--- src/rtl/pwm_seq_pkg.sv ---
// pwm_seq_pkg: state encodings and shared constants for the PWM soft-start sequencer
package pwm_seq_pkg;
    typedef enum logic [2:0] {
        S_IDLE    = 3'd0,
        S_ARM     = 3'd1,
        S_RAMP    = 3'd2,
        S_RUN     = 3'd3,
        S_COOL    = 3'd4,
        S_LOCKOUT = 3'd5
    } state_t;
    localparam int unsigned EFF_MIN = 1;
endpackage

--- src/rtl/pwm_step_timer.sv ---
// pwm_step_timer: divider counter with terminal count at an effective (zero-as-one) divide value
module pwm_step_timer
    import pwm_seq_pkg::*;
#(
    parameter int DIV_W = 16
) (
    input  logic             clk,
    input  logic             rst_n,
    input  logic             i_inc,
    input  logic             i_clr,
    input  logic [DIV_W-1:0] i_div,
    output logic             o_tc
);
    logic [DIV_W-1:0] r_cnt;
    logic [DIV_W-1:0] w_eff;
    assign w_eff = (i_div == '0) ? DIV_W'(EFF_MIN) : i_div;
    assign o_tc  = i_inc && (r_cnt == w_eff - 1'b1);
    always_ff @(posedge clk or negedge rst_n)
        if (!rst_n)
            r_cnt <= '0;
        else if (i_clr)
            r_cnt <= '0;
        else if (i_inc)
            r_cnt <= o_tc ? '0 : r_cnt + 1'b1;
endmodule

--- src/rtl/pwm_soft_start_seq.sv ---
// pwm_soft_start_seq: per-channel soft-start ramp, fault cool-down/retry and lockout sequencer
module pwm_soft_start_seq
    import pwm_seq_pkg::*;
#(
    parameter int PWM_W     = 8,
    parameter int DIV_W     = 16,
    parameter int RETRY_MAX = 3,
    parameter int RTY_W     = 2
) (
    input  logic             wb_clk_i,
    input  logic             RESET_n,
    input  logic             ENABLE,
    input  logic [PWM_W-1:0] TARGET_PWM,
    input  logic [3:0]       STEP_SIZE,
    input  logic [DIV_W-1:0] STEP_DIV,
    input  logic [DIV_W-1:0] COOL_DIV,
    input  logic             CLR_LOCKOUT,
    input  logic             CYCLE,
    input  logic             FAULT_DETECT,
    output logic             DRV_RESET_n,
    output logic [PWM_W-1:0] DRV_PWM,
    output logic [2:0]       STATE,
    output logic             AT_TARGET,
    output logic             LOCKOUT,
    output logic [RTY_W-1:0] RETRY_CNT,
    output logic             FAULT_IRQ
);
    state_t           r_state;
    logic [PWM_W-1:0] r_pwm;
    logic             r_rst_n, r_at, r_lock, r_irq;
    logic [RTY_W-1:0] r_retry;
    logic             w_step_tc, w_cool_tc, w_active, w_fault, w_disable;
    logic [3:0]       w_ss;
    logic [PWM_W:0]   w_sum;
    logic [PWM_W-1:0] w_step;
    logic [RTY_W-1:0] w_retry_inc;

    pwm_step_timer #(.DIV_W(DIV_W)) u_step (
        .clk(wb_clk_i), .rst_n(RESET_n),
        .i_inc(r_state == S_RAMP && CYCLE), .i_clr(r_state != S_RAMP),
        .i_div(STEP_DIV), .o_tc(w_step_tc)
    );
    pwm_step_timer #(.DIV_W(DIV_W)) u_cool (
        .clk(wb_clk_i), .rst_n(RESET_n),
        .i_inc(r_state == S_COOL), .i_clr(r_state != S_COOL),
        .i_div(COOL_DIV), .o_tc(w_cool_tc)
    );

    assign w_active    = r_state == S_ARM || r_state == S_RAMP || r_state == S_RUN;
    assign w_fault     = FAULT_DETECT && w_active;
    assign w_disable   = !ENABLE && (w_active || r_state == S_COOL);
    assign w_retry_inc = r_retry + 1'b1;
    assign w_ss        = (STEP_SIZE == 4'd0) ? 4'(EFF_MIN) : STEP_SIZE;
    // Extra sum bit keeps the saturation compare correct near full scale
    assign w_sum       = (PWM_W+1)'(r_pwm) + (PWM_W+1)'(w_ss);
    assign w_step      = (w_sum > (PWM_W+1)'(TARGET_PWM)) ? TARGET_PWM : w_sum[PWM_W-1:0];

    always_ff @(posedge wb_clk_i or negedge RESET_n)
        if (!RESET_n) begin
            r_state <= S_IDLE;
            r_pwm   <= '0;
            r_rst_n <= 1'b0;
            r_at    <= 1'b0;
            r_lock  <= 1'b0;
            r_retry <= '0;
            r_irq   <= 1'b0;
        end else begin
            r_irq <= 1'b0;
            if (w_fault) begin
                r_irq   <= 1'b1;
                r_retry <= w_retry_inc;
                r_pwm   <= '0;
                r_rst_n <= 1'b0;
                r_at    <= 1'b0;
                r_lock  <= w_retry_inc == RTY_W'(RETRY_MAX);
                r_state <= (w_retry_inc == RTY_W'(RETRY_MAX)) ? S_LOCKOUT : S_COOL;
            end else if (w_disable) begin
                r_state <= S_IDLE;
                r_retry <= '0;
                r_pwm   <= '0;
                r_rst_n <= 1'b0;
                r_at    <= 1'b0;
            end else begin
                if (CLR_LOCKOUT)
                    r_retry <= '0;
                case (r_state)
                    S_IDLE:
                        if (ENABLE) begin
                            r_state <= S_ARM;
                            r_rst_n <= 1'b1;
                        end
                    S_ARM:
                        if (CYCLE)
                            r_state <= S_RAMP;
                    S_RAMP:
                        if (CYCLE && TARGET_PWM <= r_pwm) begin
                            r_pwm   <= TARGET_PWM;
                            r_state <= S_RUN;
                            r_at    <= 1'b1;
                        end else if (w_step_tc) begin
                            r_pwm <= w_step;
                            if (w_step == TARGET_PWM) begin
                                r_state <= S_RUN;
                                r_at    <= 1'b1;
                            end
                        end
                    S_RUN:
                        if (TARGET_PWM > r_pwm) begin
                            r_state <= S_RAMP;
                            r_at    <= 1'b0;
                        end else if (CYCLE && TARGET_PWM < r_pwm)
                            r_pwm <= TARGET_PWM;
                    S_COOL:
                        if (w_cool_tc) begin
                            r_state <= ENABLE ? S_ARM : S_IDLE;
                            r_rst_n <= ENABLE;
                        end
                    S_LOCKOUT:
                        if (CLR_LOCKOUT) begin
                            r_state <= S_IDLE;
                            r_lock  <= 1'b0;
                        end
                    default: begin
                        r_state <= S_IDLE;
                        r_pwm   <= '0;
                        r_rst_n <= 1'b0;
                        r_at    <= 1'b0;
                        r_lock  <= 1'b0;
                    end
                endcase
            end
        end

    assign DRV_RESET_n = r_rst_n;
    assign DRV_PWM     = r_pwm;
    assign STATE       = r_state;
    assign AT_TARGET   = r_at;
    assign LOCKOUT     = r_lock;
    assign RETRY_CNT   = r_retry;
    assign FAULT_IRQ   = r_irq;
endmodule
--- config.mk ---
export PLATFORM = ihp-sg13g2
export DESIGN_NAME = pwm_soft_start_seq
export DESIGN_NICKNAME = d
export VERILOG_FILES = /design/src/rtl/pwm_seq_pkg.sv /design/src/rtl/pwm_step_timer.sv /design/src/rtl/pwm_soft_start_seq.sv
export SDC_FILE = /design/constraint.sdc
export NUM_CORES = 1
export LEC_CHECK = 0
export BUFFER_PORTS_ARGS = -buffer_cell sg13g2_buf_2
export CAP_MARGIN = 20
export CORE_ASPECT_RATIO = 1.1
export CORE_UTILIZATION = 65
export CTS_BUF_LIST = sg13g2_buf_16
export DETAILED_ROUTE_END_ITERATION = 10
export GPL_TIMING_DRIVEN = 0
export PLACE_DENSITY = 0.95
export SLEW_MARGIN = 10
export SYNTH_ARGS = -nofsm -noshare
export SYNTH_HDL_FRONTEND = slang
export SYNTH_SLANG_ARGS = --single-unit
export TNS_END_PERCENT = 5
--- constraint.sdc ---
create_clock -name wb_clk_i -period 4.4 [get_ports wb_clk_i]
set_input_delay 0.88 -clock wb_clk_i [delete_from_list [all_inputs] [get_ports wb_clk_i]]
set_output_delay 0.88 -clock wb_clk_i [all_outputs]
set_load 0.005 [all_outputs]
# Word-level counts from Yosys, hierarchy flattened
# Cells that the tools add are included.
# W data, S select, Z words.
[word_totals]
out_inout_bits = 17
reg_bits = 49
word_cells = 120
romBits = 0
latch_bits = 0
ram_bits = 0
memories = 0
in_bits = 50
[classes]
n_reduce_logical = 26
n_eq_ne = 25
mux = 50
div_mod_pow = 0
n_mul = 0
bitwise_logic = 0
shifts = 0
addsub = 6
order_cmp = 4
[ops]
columns = ["op", "count"]
rows = [
  ["$mux W16", 8],
  ["$mux W8", 7],
  ["$add A16 B1 Y16 const B", 2],
  ["$eq A16 B16 Y1", 2],
  ["$logic_not A16 Y1", 2],
  ["$sub A16 B1 Y16 const B", 2],
  ["$mux W3", 10],
  ["$pmux W8 S3", 1],
  ["$ne A4 B4 Y1 const B", 5],
  ["$pmux W3 S6", 1],
  ["$mux W1", 16],
  ["$ne A5 B3 Y1 const B", 2],
  ["$add A8 B4 Y9", 1],
  ["$gt A9 B8 Y1", 1],
  ["$eq A8 B8 Y1", 1],
  ["$gt A8 B8 Y1", 1],
  ["$le A8 B8 Y1", 1],
  ["$lt A8 B8 Y1", 1],
  ["$ne A4 B3 Y1 const B", 2],
  ["$reduce_and A4 Y1", 2],
  ["$reduce_or A4 Y1", 2],
  ["$logic_and A1 B1 Y1", 7],
  ["$reduce_and A7 Y1", 1],
  ["$eq A3 B2 Y1 const B", 2],
  ["other kinds (21)", 31],
]

# Depth between registers and ports, before layout
[logic_depth]
ltp_word = 12
mapped_depth = 14
mapped_depth_nobuf = 10

# Cells and area by module
# A second synthesis with hierarchy kept.
[hier_totals]
cells_unflattened = 714
area_unflattened_um2 = 9363.4
[by_module_without_submodules]
columns = ["mod", "area_each_um2", "cells_each", "instances", "seq_area_each_um2"]
rows = [
  ["pwm_step_timer", 2893.9, 211, 2, 783.8],
  ["pwm_soft_start_seq", 3575.6, 292, 1, 832.8],
]

# Least setup slack after synthesis
# No wires, ideal clock.
[synth_timing]
path_kind = "input-to-reg"
start = "input STEP_DIV[1]"
end = "register r_pwm[7] (netlist: DRV_PWM[7])"
setup_time_ns = 0.127
path_stages = 14
t_required_ns = 4.273
arrival_time_ns = 2.591
slack_ns = 1.682
n_path_buf = 4
path_cell_list = "buf_8 nor4_2 nand4_1 o21ai_1 mux2_1 a221oi_1 nand3_1 buf_4 a21o_1 buf_4 nor2b_2 buf_8 o21ai_1 o21ai_1"
[synth_via]
elab_chain_cells = 7
[synth_lines]
columns = ["item", "line_no", "text"]
rows = [
  ["start, declared", "pwm_soft_start_seq.sv:15", "input logic [DIV_W-1:0] STEP_DIV,"],
  ["$logic_not A16 Y1", "pwm_step_timer.sv:16", "assign w_eff = (i_div == '0) ? DIV_W'(EFF_MIN) : i_div;"],
  ["$mux W16 *", "pwm_step_timer.sv:16", ""],
  ["$sub A16 B1 Y16 *", "pwm_step_timer.sv:17", "assign o_tc = i_inc && (r_cnt == w_eff - 1'b1);"],
  ["$eq A16 B16 Y1 *", "pwm_step_timer.sv:17", ""],
  ["$logic_and A1 B1 Y1 *", "pwm_step_timer.sv:17", ""],
  ["$ne A5 B3 Y1 (no line) *", "--", ""],
  ["$reduce_and A4 Y1 (no line) *", "--", ""],
  ["end signal, assigned", "pwm_soft_start_seq.sv:101", "r_pwm <= w_step;"],
  ["end, declared", "pwm_soft_start_seq.sv:29", "logic [PWM_W-1:0] r_pwm;"],
]
# Every way passes the cells marked *; elsewhere a longest branch is shown, timed or not.
# A chain may end at the register's enable or synchronous reset.

# Final worst setup path
[layout_timing]
start = "input STEP_DIV[12]"
end = "register r_pwm[0] (netlist: DRV_PWM[0])"
# Same word-level chain as after synthesis.

==> impl_metrics.csv <==
group,metric,value,unit
clock_tree,cts_setup_buffers,0,
outcome,run_status,"complete, no violations",
power,p_leak,276,nW
synth,synth-seq-cells,49,
sta,worstMarginPinSlew,533,ps
clock_tree,cts-resized-gates,0,
grt,grt_usage,0.115,
layout,fin_nets,840,
sta,post-route-period-util,0.706,
sta,skew,5.09,ps
die,rows,32,
synth,netlist_instances,700,
synth,postSynthAreaPerCell,12.7,µm²
grt,grt_pass1_vias,5084,
clock_tree,cts.sinks,49,
synth,synth_area,8890,µm²
placement,port_buffers,50,
placement,place_area,9550,µm²
grt,grt_pass1_wl,31600,µm
power,vdd_ir_drop_max,5.14,mV
die,fp.dieW,147,µm
detailed_routing,drt_iter0_drc,561,
clock_tree,cts_hold_buffers,0,
detailed_routing,drc,0,
layout,multi_input_area,5800,µm²
detailed_routing,ant_nets,0,
synth,ys_types,33,
die,dieArea,23100,µm²
placement,dpl_worst_slack,1210,ps
setup_path,cp_slowest_cell,"nor4_1",
placement,gp_congestion,0.510,
placement,placed_cells,779,
detailed_routing,first_pass_iters,4,
detailed_routing,wl_metal3,7300,µm
setup_path,cp-end-kind,"register",
power,p_int,0.00117,W
placement,dp_hpwl,15200,µm
setup_path,start_kind,"input pin",
detailed_routing,routed_wl,19600,µm
detailed_routing,post_drt_wl_per_cell,24.7,µm
layout,area_growth,12.5,%
sta,slew_viol_final,0,
setup_path,critPathMaxFanout,8,
die,die_height,158,µm
setup_path,critical_path.cell_chain,"buf_2, nor4_1, nand4_1, a221oi_1, nor2_1, a221oi_1, nand3_1, buf_4, a21o_1, buf_4, buf_4, buf_1, a221oi_1",
sta,drv_fanout,0,
sta,setup_viol,0,
grt,grt_max_degree,9,
synth,yosysWarnings,1,
layout,num_antenna_cells,0,
setup_path,critical_path_buf_inv_count,5,
clock_tree,clk_latency,160,ps
sta,hold_viol,0,
sta,timing.hold.ws,293,ps
power,p_switching,0.000450,W
layout,finalInstanceArea,10000,µm²
flow_run,maxCapViolCount,0,
detailed_routing,vias_per_cell,7.04,
clock_tree,htree_num_levels,3,
grt,antenna_found_initial,0,
sta,fin_crit,3110,ps
clock_tree,clkTransAtPathRegs,20,ps
clock_tree,cts_root_buf,"buf_16",
synth,synth-seq-area-share,0.270,
detailed_routing,metal4WireLength,2240,µm
layout,drive_gt1_frac,0.113,
setup_path,worstPathArrival,3120,ps
synth,synth_ff_type,"dfrbpq_1",
synth,synth_top_area_cell,"dfrbpq_1",
synth,synth.most_common_cell,"nor2_1",
clock_tree,cts_made_buffers,9,
synth,synth_nets,750,
synth,yosys.area.top_type_share,0.270,
worst_hold_path,hp-class,"reg2reg",
setup_path,crit_type,"in2reg",
layout,finalNonFillerCells,795,
die,coreArea,13400,µm²
setup_path,slowest_delay,450,ps
layout,ff_latch_area,2400,µm²
clock_tree,clockBufferDepth,2,
synth,synthTopCellsByCount,"nor2_1 (70), nand2_1 (52), dfrbpq_1 (49)",
power,clkPwrFrac,0.274,
grt,grt_overflow,0,
power,powerDensity,162,nW/µm²
power,sw_frac_of_total,0.277,
sta,slew_headroom,0.787,
power,p_comb_frac,0.301,
setup_path,critPathTopFamily,"simple AND/OR/NAND/NOR gates",
clock_tree,cts_tree,"built",
die,initial_core_util,0.663,
synth,synth_area_leaders,"dfrbpq_1 (27%), xnor2_1 (6.7%), nor2_1 (5.7%), o21ai_1 (4.6%), xor2_1 (4.6%)",
power,power_frac_seq,0.425,
sta,worst_slack,1290,ps
layout,n_fill_cell,592,
die,tap_cells,0,
detailed_routing,routedLengthmetal2,10100,µm
detailed_routing,vias,5599,
sta,rsz0062_at_grt,"false",
sta,setup_tns,0,ps
sta,fmax,322,MHz
setup_path,cp.required,4410,ps
die,io_pins,67,
-- worst paths after layout --
path	from	endpoint	slack, ps	cells after the start
setup / recovery	STEP_DIV[12]	DRV_PWM[0]$_DFFE_PN0P_	1290	13
hold / removal	LOCKOUT$_DFFE_PN0P_	LOCKOUT$_DFFE_PN0P_	290	2
setup reg to reg	DRV_PWM[1]$_DFFE_PN0P_	DRV_PWM[2]$_DFFE_PN0P_	1830	13
hold reg to reg	LOCKOUT$_DFFE_PN0P_	LOCKOUT$_DFFE_PN0P_	290	2
max in group asynchronous	RESET_n	LOCKOUT$_DFFE_PN0P_	2730	4
min in group asynchronous	RESET_n	DRV_PWM[5]$_DFFE_PN0P_	1130	2
-- metrics by stage --
stage	power, W	utilization
floorplan	0.00101	-
global placement	0.00113	0.697
detailed placement	0.00116	0.712
CTS	0.00162	0.746
global route	0.00169	0.746
finish	0.00162	0.746
-- power groups by stage --
| stage | clock (W) | sequential (W) | combinational, W |
|---|---|---|---|
| 6_report | 0.000444 | 0.000690 | 0.000488 |
| 3_5_place_dp | 0 | 0.000693 | 0.000472 |
| 2_1_floorplan | 0 | 0.000690 | 0.000323 |
| 3_3_place_gp | 0 | 0.000691 | 0.000435 |
| 4_1_cts | 0.000448 | 0.000689 | 0.000481 |
| 5_1_grt | 0.000466 | 0.000693 | 0.000530 |
-- metal layers --
layer   vias to the layer above  track usage  part of all wire
Metal2                     2525        0.335              0.51
Metal4                        5       0.0113              0.11
Metal1                     2655            -                 -
Metal3                      414        0.144              0.37
Metal5                        -            0           0.00097
-- layout by cell type, fill, tap and decap left out, drive strengths merged --
| master | netlist | routed |
|---|---|---|
| a21o | 11 | 11 |
| a21oi | 37 | 37 |
| a221oi | 18 | 18 |
| a22oi | 12 | 12 |
| and2 | 17 | 17 |
| and3 | 1 | 1 |
| and4 | 5 | 5 |
| buf | 55 | 143 |
| dfrbpq | 49 | 49 |
| inv | 37 | 44 |
| mux2 | 8 | 8 |
| nand2 | 52 | 52 |
| nand2b | 36 | 36 |
| nand3 | 37 | 37 |
| nand3b | 16 | 16 |
| nand4 | 28 | 28 |
| nor2 | 70 | 70 |
| nor2b | 23 | 23 |
| nor3 | 33 | 33 |
| nor4 | 25 | 25 |
| o21ai | 45 | 45 |
| or2 | 8 | 8 |
| or3 | 5 | 5 |
| or4 | 3 | 3 |
| xnor2 | 41 | 41 |
| xor2 | 28 | 28 |
-- cells by family (layout without fill, tap and decap cells) --
| kind of cell | count (synthesis) | count (layout) | synth area share |
|---|---|---|---|
| XOR/XNOR | 69 | 69 | 0.113 |
| AND/OR/NAND/NOR | 359 | 359 | 0.378 |
| buffers and inverters | 92 | 187 | 0.0778 |
| AO/OA/AOI/OAI | 123 | 123 | 0.145 |
| multiplexers | 8 | 8 | 0.0163 |
| flip-flops | 49 | 49 | 0.270 |
-- registers in the layout, summed over array words and instances (netlist names) --
name,count
DRV_PWM,8
LOCKOUT,1
AT_TARGET,1
u_step.r_cnt,16
DRV_RESET_n,1
FAULT_IRQ,1
RETRY_CNT,2
u_cool.r_cnt,16
STATE,3
-- cell type report --
type	instances	share of cell area
Buffer	55	0.0490
Clock buffer	9	0.0408
Clock inverter	7	0.00381
Inverter	37	0.0201
Multi-Input combinational cell	559	0.580
Sequential cell	49	0.240
Timing Repair Buffer	79	0.0664
-- tightest hold or removal path, delay by kind of cell, from the launching register on --
family           cells  cell delay [ps]
flip-flops           1              170
AND/OR/NAND/NOR      2               90
Note: power is estimated with default switching activity, not from simulation.
